===== src/rtl/rgmii_inband_status_decoder.sv =====
// Recovers RGMII in-band link/speed/duplex from inter-frame-gap receive samples,
// filters them over FILTER_CNT identical samples and forces link down on a sample timeout.
module rgmii_inband_status_decoder #(
    parameter int unsigned FILTER_CNT     = 4,
    parameter int unsigned TIMEOUT_CYCLES = 1250000
) (
    input  logic       rx_mac_aclk,
    input  logic       sys_rst,
    input  logic       gmii_rx_dv,
    input  logic       gmii_rx_er,
    input  logic [7:0] gmii_rxd,
    output logic       inband_link_status,
    output logic [1:0] inband_clock_speed,
    output logic       inband_duplex_status,
    output logic       inband_status_valid,
    output logic       inband_status_change
);

    typedef enum logic [1:0] {
        S_INIT,
        S_STABLE,
        S_QUAL
    } state_t;

    localparam logic [3:0]  FILT    = 4'(FILTER_CNT);
    localparam logic [23:0] TO_LAST = 24'(TIMEOUT_CYCLES - 1);
    localparam bit          TO_EN   = (TIMEOUT_CYCLES != 0);

    logic        r_dv;
    logic        r_er;
    logic [7:0]  r_rxd;

    state_t      r_state;
    logic [3:0]  r_cand;
    logic [3:0]  r_count;
    logic [3:0]  r_commit;
    logic        r_valid;
    logic        r_change;
    logic [23:0] r_tcnt;

    logic        w_qual;
    logic        w_valid;
    logic        w_invalid;
    logic [3:0]  w_sample;
    logic        w_match;
    logic [3:0]  w_inc;
    logic        w_toHit;

    state_t      w_stateNext;
    logic [3:0]  w_candNext;
    logic [3:0]  w_countNext;
    logic [3:0]  w_commitNext;
    logic        w_validNext;
    logic        w_changeNext;

    always_ff @(posedge rx_mac_aclk) begin
        r_dv  <= gmii_rx_dv;
        r_er  <= gmii_rx_er;
        r_rxd <= gmii_rxd;
    end

    // Status is packed as {link, speed[1:0], duplex}.
    assign w_qual    = !r_dv && !r_er;
    assign w_valid   = w_qual && (r_rxd[3:0] == r_rxd[7:4]) && (r_rxd[2:1] != 2'b11);
    assign w_invalid = w_qual && !w_valid;
    assign w_sample  = {r_rxd[0], r_rxd[2:1], r_rxd[3]};
    assign w_match   = (r_count != 4'd0) && (w_sample == r_cand);
    assign w_inc     = r_count + 4'd1;
    assign w_toHit   = TO_EN && !w_valid && (r_tcnt == TO_LAST);

    always_comb begin
        w_stateNext  = r_state;
        w_candNext   = r_cand;
        w_countNext  = r_count;
        w_commitNext = r_commit;
        w_validNext  = r_valid;
        w_changeNext = 1'b0;

        if (w_valid) begin
            if (r_state != S_INIT && w_sample == r_commit) begin
                w_countNext = 4'd0;
                w_stateNext = S_STABLE;
            end else begin
                if (r_state != S_STABLE && w_match) begin
                    w_countNext = w_inc;
                end else begin
                    w_candNext  = w_sample;
                    w_countNext = 4'd1;
                end
                // A commit only ever happens with a value differing from the committed one,
                // except the first one out of S_INIT, which must pulse regardless.
                if (w_countNext == FILT) begin
                    w_commitNext = w_sample;
                    w_changeNext = 1'b1;
                    w_validNext  = 1'b1;
                    w_countNext  = 4'd0;
                    w_stateNext  = S_STABLE;
                end else if (r_state != S_INIT) begin
                    w_stateNext = S_QUAL;
                end
            end
        end else if (w_toHit) begin
            w_commitNext[3] = 1'b0;
            w_changeNext    = r_commit[3];
            w_validNext     = 1'b1;
            w_countNext     = 4'd0;
            w_stateNext     = S_STABLE;
        end else if (w_invalid) begin
            w_countNext = 4'd0;
        end
    end

    always_ff @(posedge rx_mac_aclk) begin
        if (sys_rst) begin
            r_state  <= S_INIT;
            r_cand   <= 4'd0;
            r_count  <= 4'd0;
            r_commit <= 4'd0;
            r_valid  <= 1'b0;
            r_change <= 1'b0;
        end else begin
            r_state  <= w_stateNext;
            r_cand   <= w_candNext;
            r_count  <= w_countNext;
            r_commit <= w_commitNext;
            r_valid  <= w_validNext;
            r_change <= w_changeNext;
        end
    end

    // Saturating counter: once past the threshold it can never match again until a valid sample.
    always_ff @(posedge rx_mac_aclk) begin
        if (sys_rst || w_valid) begin
            r_tcnt <= 24'd0;
        end else if (r_tcnt != 24'hFF_FFFF) begin
            r_tcnt <= r_tcnt + 24'd1;
        end
    end

    assign inband_link_status   = r_commit[3];
    assign inband_clock_speed   = r_commit[2:1];
    assign inband_duplex_status = r_commit[0];
    assign inband_status_valid  = r_valid;
    assign inband_status_change = r_change;

endmodule


===== config.mk =====
export PLATFORM = ihp-sg13g2
export DESIGN_NAME = rgmii_inband_status_decoder
export DESIGN_NICKNAME = d
export VERILOG_FILES = /design/src/rtl/rgmii_inband_status_decoder.sv
export SDC_FILE = /design/constraint.sdc
export NUM_CORES = 1
export LEC_CHECK = 0
export BUFFER_PORTS_ARGS = -buffer_cell sg13g2_buf_2
export CAP_MARGIN = 20
export CORE_UTILIZATION = 45
export CTS_BUF_LIST = sg13g2_buf_4
export DETAILED_ROUTE_END_ITERATION = 7
export SLEW_MARGIN = 20
export SYNTH_ARGS = -nofsm -noshare
export SYNTH_HDL_FRONTEND = slang
export SYNTH_SLANG_ARGS = --single-unit

===== constraint.sdc =====
create_clock -name rx_mac_aclk -period 1.8 [get_ports rx_mac_aclk]
set_input_delay 0.18 -clock rx_mac_aclk [delete_from_list [all_inputs] [get_ports rx_mac_aclk]]
set_output_delay 0.18 -clock rx_mac_aclk [all_outputs]
set_load 0.01 [all_outputs]

Yosys cells after proc, flatten, opt, wreduce, memory -nomap -nowiden
Index checks and enable logic that the tools add are counted.

storage, ports and cells
  register bits = 50
  input port bits = 12
  output and inout bits = 6
  logic and storage cells = 71

operators by class
  add/subtract/negate cells = 2
  equal/unequal tests = 11
  muxes and demuxes = 25
  bitwise logic cells = 2
  reductions and logical operators = 20

operator list
  kind                   count
  $mux 4                 10
  $add 24x1->24 const B  1
  $eq 24x21->1 const B   1
  $ne 24x24->1 const B   1
  $eq 4x4->1             3
  $mux 1                 10
  $mux 2                 5
  $reduce_and 3->1       3
  $logic_and 1x1->1      8
  $add 4x1->4 const B    1
  $eq 4x3->1 const B     1
  $ne 2x1->1 const B     2
  $ne 2x2->1 const B     2
  $ne 4x1->1 const B     1
  $reduce_bool 2->1      2
  $reduce_bool 4->1      1
  $logic_not 1->1        3
  $reduce_bool 3->1      1
  $not 1->1              2
  $reduce_and 2->1       1
  $logic_or 1x1->1       1

Logic depth before layout (Yosys ltp)
Gate-level depths: netlist (run 1).

  word-level depth = 10
  mapped depth = 7
  gate-level depth less buffers = 6

Least setup slack after synthesis (run 1)
Ideal clock, no wire load.

  path type = flip-flop to flip-flop
  start point = reg r_tcnt[1]
  end point = reg r_tcnt[22]
  library setup time = 0.122 ns
  arrival = 1.099 ns
  setup slack = 0.579 ns
  cell stages (with the launch flop) = 8
  buffers on the path = 1
  clock period less this slack = 1.221 ns
  path through = dfrbpq_1 and4_2 and4_1 buf_8 and2_2 nand4_1 mux2_1 nor2b_1

between the ends
  cells in the longest elaborated chain, start to end = 1
  elaborated cells between the ends (all ways) = 2
  those cells by class = add/sub (1); eq/ne (1)

ends and longest elaborated chain
  what                                           line      source
  start, declared                                39        logic [23:0] r_tcnt;
  start signal, assigned                         136       r_tcnt <= r_tcnt + 24'd1;
  $add 24x1->24 or $ne 24x24->1 (tied branches)  136, 135

Parallel ways exist; a longest one is shown, timed or not.
A chain may end at the register's enable or synchronous reset.

Worst setup path after layout (run 1)
  start point = reg r_rxd[2]
  end point = reg r_cand[0]

between the ends
  cells in the longest elaborated chain, start to end = 5
  elaborated cells between the ends (all ways) = 12
  those cells by class = eq/ne (4); bitwise (2); reduce/logical (6)

ends and longest elaborated chain
  what                          line  source
  start, declared               31    logic [7:0] r_rxd;
  start signal, assigned        59    r_rxd <= gmii_rxd;
  $eq 4x4->1                    67    assign w_match = (r_count != 4'd0) && (w_sample == r_cand);
  $logic_and 1x1->1             67
  $logic_and 1x1->1             84    if (r_state != S_STABLE && w_match) begin
  $not 1->1 (no line)           --
  $reduce_and 3->1 (no line) *  --
  end signal, assigned          123   r_cand <= w_candNext;
  end, declared                 34    logic [3:0] r_cand;

Every way passes the cells marked *; elsewhere a longest branch is shown, timed or not.

==> results.md, run 1 <==
* Final worst-path cycle share at 0.8120
* Share of layout cells above drive strength 1 at 0.09763
* Worst-margin pin slew at 0.3539 ns
* Sink Count at 50
* TNS Setup at 0 ns
* Hold Path Class: primary input to flip-flop
* Pwr Density at 390.0 nW/um^2
* Min Hold Slack at 0.03120 ns
* Vias/cell at 5.411
* Largest net degree at the start of global routing at 9
* Largest family of logic cells by synthesized area: simple AND/OR/NAND/NOR gates
* Number of synthesized register bits at 50
* Routed wire length at 6513 um
* Synthesized instance count at 257
* Area of the multi-input gates at 1934 um^2
* Placed insts at 323
* Required time of the critical path at 1.91 ns
* IO Port Bufs at 17
* Gr ovfl total at 0
* Register Area at 2449 um^2
* Mux cell area share after synthesis at 0.008035
* Max-fanout violation count at 0
* Post-synthesis simple-gate area fraction at 0.2692
* Placement Setup Slack at 0.3635 ns
* Area share of xor/xnor cells in the synthesized design at 0.07714
* DR pass1 iterations at 4
* Worst skew pair latency at 0.23 ns
* Initial DRC Count at 122
* Vias at 1829
* Post-route insts no fill at 338
* Post-synthesis cell type count at 35
* Die height at 135.2 um
* Clock skew at 0.004154 ns
* Vias in the first global route at 1928
* Final nets at 346
* Chip width at 135.2 um
* Post-synthesis sequential area ratio at 0.5424
* Slew Viols, Final at 0
* Setup crit start kind: flip-flop
* Hpwl dp at 4903 um
* TritonCTS clock tree: done
* Final setup violating endpoints at 0
* Leakage at 307.0 nW
* Post-CTS Setup Bufs at 0
* Die area at 18270 um^2
* Crit path max fanout at 7
* Area Growth Syn to Fin at 14.22%
* Tap Cells at 0
* Compound-Gate Fraction of Synth Area at 0.07393
* Headroom to the max-slew limit at 0.8588
* DRC at 0
* Yosys warns at 1
* Row cnt at 26
* Final GP Congestion at 0.4695
* Final hold vios at 0
* Status: completed
* First-pass GRT wire length at 11010 um
* Avg Inst Size Synth at 17.57 um^2
* Bufs on Longest Clock Path at 2
* Root Buffer: buf_4
* # diodes at 0
* I/O pin count at 18
* # resized after CTS at 0
* Metal4 WL at 124 um
* Post-DP Area at 4995 um^2
* Tot Pwr at 2.012 mW
* Fin area at 5158 um^2
* DR WL/cell at 19.27 um
* Gr usage total at 0.05380
* ANT nets after route at 0
* F_max at 684.2 MHz
* Worst EP arrival at 1.57 ns
* Clk slew on worst S/H paths at 0.05 ns
* Layout Utilization at 0.5257
* Setup WS post-layout at 0.3384 ns
* Min Clock Period, post-route at 1.462 ns
* Initial Util at 0.4602
* Core ar. at 9812 um^2
* Total CTS buffers at 9
* Worst vdd rail ir drop at 0.003573 V
* Hold_buf cts at 0
* CP Capture Type: flip-flop
* Cell Area, Synth at 4516 um^2
* DRT Metal2 WL at 3512 um
* Initial antenna violation count at 0
* RSZ-0062 raised after global routing: no
* Routed wl Metal3 at 2876 um
* WS Path Type: flip-flop to flip-flop
* H-tree Lvls at 3
* Fillers at 568
* Max capacitance violation total at 0
[worst max-delay path: stages, from the launching register on]
cell      delay [ns]
dfrbpq_1        0.24
nor2b_1         0.10
or3_2           0.16
a221oi_1        0.34
buf_1           0.19
o21ai_1         0.09
mux2_1          0.15
nor2b_1         0.08
[sequential cells by signal (all words and copies together) (netlist names)]
name                  count
inband_status_valid       1
r_tcnt                   24
r_dv                      1
r_rxd                     8
r_state                   2
r_count                   4
inband_status_change      1
r_cand                    4
r_commit                  4
r_er                      1
[per-layer routing]
metal | part of all wire | vias up | track usage
Metal1 | - | 1029 | -
Metal2 | 0.54 | 784 | 0.1345
Metal3 | 0.44 | 16 | 0.08610
Metal4 | 0.019 | 0 | 0
Metal5 | 0 | - | 0
[Yosys cell counts, drive strengths merged]
cell,n,area [um^2]
dfrbpq,50,2449
nand2,27,196.0
nor2,23,166.9
a21oi,22,199.6
nand3,20,181.4
xor2,14,203.2
xnor2,10,145.2
and2,9,83.46
inv,8,43.55
buf,7,81.65
nand2b,7,63.50
nor3,7,70.76
nor4,7,87.09
and4,6,88.91
nor2b,6,58.06
o21ai,6,54.43
nand4,5,54.43
or2,5,45.36
a21o,4,50.80
and3,4,50.80
a221oi,2,29.03
mux2,2,36.29
nand3b,2,25.40
or4,2,29.03
or3,1,14.52
tiehi,1,7.258
[area by class of cell]
cell class	count	share of cell area
Sequential cell	50	0.4749
Multi-Input combinational cell	191	0.3750
Tie cell	50	0.07035
Timing Repair Buffer	24	0.03975
Clock buffer	9	0.02533
Inverter	8	0.008442
Clock inverter	6	0.006331
[power by group]
group	switching (mW)	internal, mW
sequential	0.0110	1.51
combinational	0.0348	0.0229
clock	0.240	0.194
[cell usage in the layout, fill, tap and decap left out, drive strengths merged]
| master | count |
|---|---|
| dfrbpq | 50 |
| tiehi | 50 |
| buf | 33 |
| nand2 | 27 |
| nor2 | 23 |
| a21oi | 22 |
| nand3 | 20 |
| xor2 | 14 |
| inv | 14 |
| xnor2 | 10 |
| and2 | 9 |
| nand2b | 7 |
| nor4 | 7 |
| nor3 | 7 |
| o21ai | 6 |
| nor2b | 6 |
| and4 | 6 |
| or2 | 5 |
| nand4 | 5 |
| a21o | 4 |
| and3 | 4 |
| nand3b | 2 |
| or4 | 2 |
| a221oi | 2 |
| mux2 | 2 |
| or3 | 1 |
[final timing paths]
kind / startpoint / to / slack [ns] / cells after the start
worst max-delay path: r_rxd[2] / r_cand[0] / 0.34 / 7
worst min register to register: r_cand[2] / r_cand[2] / 0.31 / 2
worst min-delay path: gmii_rxd[1] / r_rxd[1] / 0.03 / 1
worst max register to register: r_rxd[2] / r_cand[0] / 0.34 / 7
[cells by family (layout without fill, tap and decap cells)]
logic type	count (synthesis)	in the layout
flops	50	50
buf+inv	15	47
xor+xnor	24	24
other cells	1	50
compound gates	34	34
mux	2	2
simple gates	131	131
Note: power is estimated with default switching activity, not from simulation.
==> run 2: changes to the inputs <==
ABC_AREA = 1   (was unset)
clock period = 1.45 ns   (was 1.8 ns; I/O delays follow)
==> results.md, run 2 <==
* Status: finished, violations left
* Failing checks: setup timing
* I/O pin count at 18 (unchanged)
* Switching Fraction at 0.1454 (+0.003593)
* Hpwl dp at 5123 um (+4.5%)
* Setup WS post-layout at -0.03249 ns (-0.3709 ns)
* Max-fanout violation count at 0 (unchanged)
* Clock skew at 0.004789 ns (+0.0006346 ns)
* Synthesized instance count at 301 (+17%)
* Origin of the critical flop-to-flop path: r_tcnt[0]
* Min Clock Period, post-route at 1.482 ns (+0.02087 ns)
* Share of layout cells above drive strength 1 at 0.1761 (+0.07842)
* Pint at 2.163 mW (+25%)
* Final hold vios at 0 (unchanged)
* Clk pwr share at 0.215 (about the same)
* Initial DRC Count at 121 (-0.82%)
* Layout Utilization at 0.5876 (+0.06194)
* Final worst-path cycle share at 1.022 (+0.2104)
* Final nets at 434 (+25%)
* Gr usage total at 0.05667 (+0.002877)
* Avg Inst Size Synth at 15.06 um^2 (-14%)
* Gr ovfl total at 0 (unchanged)
* Root Buffer: buf_4
* ANT nets after route at 0 (unchanged)
* IO Port Bufs at 17 (unchanged)
* First-pass GRT wire length at 11760 um (+6.9%)
* Number of synthesized register bits at 50 (unchanged)
* Vias in the first global route at 2103 (+9.1%)
* H-tree Lvls at 3 (unchanged)
* Crit path max fanout at 3 (-4)
* Cell accounting for the most synthesized area: dfrbpq_1
* Headroom to the max-slew limit at 0.9053 (+0.04641)
* Worst skew pair latency at 0.23 ns (about the same)
* Sink Count at 50 (unchanged)
* Clk slew on worst S/H paths at 0.05 ns (about the same)
* Top reg by flops: r_tcnt
* Top cell type's share of synthesized area at 0.5402 (-0.002166)
* Synth cell count leaders: nand2_1, dfrbpq_1, inv_1
* F_max at 674.5 MHz (-1.4%)
* Initial Util at 0.4621 (+0.001849)
* Cell Area, Synth at 4534 um^2 (+0.40%)
* Core ar. at 9812 um^2 (unchanged)
* Total CTS buffers at 9 (unchanged)
* Row cnt at 26 (unchanged)
* Initial antenna violation count at 0 (unchanged)
* Setup crit start kind: flip-flop
* Hold Path Class: primary input to flip-flop
* Max capacitance violation total at 0 (unchanged)
* Register share of total power at 0.744 (-0.012)
* Post-DP Area at 5138 um^2 (+2.9%)
* DR pass1 iterations at 4 (unchanged)
* Worst vdd rail ir drop at 0.004101 V (+15%)
* Worst-margin pin slew at 0.2376 ns (-0.1164 ns)
* Vias/cell at 4.953 (-8.5%)
* Top-count cell post-synth: nand2_1
* Worst EP arrival at 1.60 ns (+0.03 ns)
* Area Growth Syn to Fin at 27.17%
* Pwr Density at 438.9 nW/um^2 (+13%)
* Hold Startpoint: sys_rst
* WS Path Type: flip-flop to flip-flop
* Worst Setup SP: r_tcnt[0]
* Max FFs per register at 24 (unchanged)
* Die height at 135.4 um (+0.15%)
* Tap Cells at 0 (unchanged)
* Largest cells by area after synthesis: dfrbpq_1, nand2_1, a21oi_1
* Post-synthesis cell type count at 29 (-17%)
* DR WL/cell at 17.28 um (-10%)
* CP Capture Type: flip-flop
* Largest net degree at the start of global routing at 9 (unchanged)
* TritonCTS clock tree: done
* Largest regs: r_tcnt: 24 flops, r_rxd: 8 flops
* Ys flop type: dfrbpq_1
* Most common cell after layout, fill and taps aside: inv_1
* Post-synthesis sequential area ratio at 0.5402 (-0.002166)
* Leakage at 272.5 nW (-11%)
* TNS Setup at -0.2851 ns (-0.2851 ns)
* Slew Viols, Final at 0 (unchanged)
* Required time of the critical path at 1.56 ns (-0.35 ns)
* Vias at 2110 (+15%)
* Most frequent cells in the layout: inv_1, tiehi, nand2_1
* Bufs on Longest Clock Path at 2 (unchanged)
* DRC at 0 (unchanged)
* Yosys warns at 1 (unchanged)
* Chip width at 135.4 um (+0.15%)
* Combinational Power Share at 0.040 (+0.011)
* Final setup violating endpoints at 16 (+16)
* Final GP Congestion at 0.4710 (+0.32%)
* Routed wire length at 7363 um (+13%)
* RSZ-0062 raised after global routing: yes
* # diodes at 0 (unchanged)
* Fin area at 5766 um^2 (+12%)
* Die area at 18330 um^2 (+0.30%)
* P_sw at 368.0 uW (+29%)
[run 2: cell types whose count changed in the layout (fill, tap and decap cells not counted), moves of 6 or more]
cell,before,now
and2_1,8,2
xor2_1,14,6
nand2_2,0,17
dlygate4sd3_1,0,10
nor2_2,0,6
buf_1,7,34
inv_1,14,52
a21oi_2,0,7
nand2_1,27,49
[run 2: worst max-delay path, stage by stage (launching register included)]
cell and delay (ns):
dfrbpq_2 0.20, nand2_2 0.06, nor3_2 0.11, nand4_1 0.17, buf_1 0.12, nor3_2 0.11, nand4_1 0.21, nor3_2 0.22
o21ai_1 0.10, a21oi_1 0.07
[run 2: metal layers]
metal,wire length (um),track usage
Metal2,4219,0.1446
Metal3,2964,0.08858
Metal4,179,0
Metal5,0,0
[run 2: area by class of cell]
cell class | count | area (um^2)
Clock inverter | 6 | 32.66
Timing Repair Buffer | 67 | 629.6
Clock buffer | 9 | 130.6
Sequential cell | 50 | 2453
Tie cell | 50 | 362.9
Inverter | 47 | 257.6
Fill cell | 564 | 4046
Multi-Input combinational cell | 197 | 1900
[run 2: stage by stage]
| stage | hold slack, ns | worst slack, ns | instances | power, mW |
|---|---|---|---|---|
| 2_1_floorplan | 0.1772 | -0.001821 | 350 | 1.955 |
| 3_3_place_gp | 0.2355 | -0.006373 | 382 | 1.977 |
| 3_5_place_dp | 0.2359 | -0.07226 | 382 | 1.978 |
| 4_1_cts | 0.05702 | -0.0008777 | 410 | 2.541 |
| 5_1_grt | 0.05194 | -0.2096 | 426 | 2.627 |
| 6_report | 0.06997 | -0.03249 | 426 | 2.531 |
[run 2: logic make-up (layout without fill, tap and decap cells)]
group / after synthesis / count (layout) / share of synthesized area
buf+inv: 53 / 129 / 0.07043
simple gates: 141 / 141 / 0.2585
other cells: 1 / 50 / 0.001601
compound gates: 45 / 45 / 0.09403
xor+xnor: 11 / 11 / 0.03521
flops: 50 / 50 / 0.5402
[run 2: timing repair]
action	CTS	global route
gates resized for setup	5	33
setup buffers	3	22
pin swaps	3	14
cloned	0	0
hold endpoints to repair	10	0
endpoints found under the setup margin	20	33
hold buffers	10	0
[run 2: worst paths after layout]
kind | to | slack, ns | cells after the start
worst max-delay path | r_tcnt[8] | -0.03 | 9
worst max register to register | r_tcnt[8] | -0.03 | 9
worst min register to register | r_cand[1] | 0.30 | 2
worst min-delay path | r_count[1] | 0.07 | 2
[run 2: power by group through the flow]
stage               registers, mW  logic (mW)  clock network [mW]
floorplan                    1.90      0.0510                   0
global placement             1.91      0.0691                   0
detailed placement           1.91      0.0700                   0
CTS                          1.88      0.0864               0.574
global route                 1.88       0.115               0.631
finish                       1.88       0.102               0.545
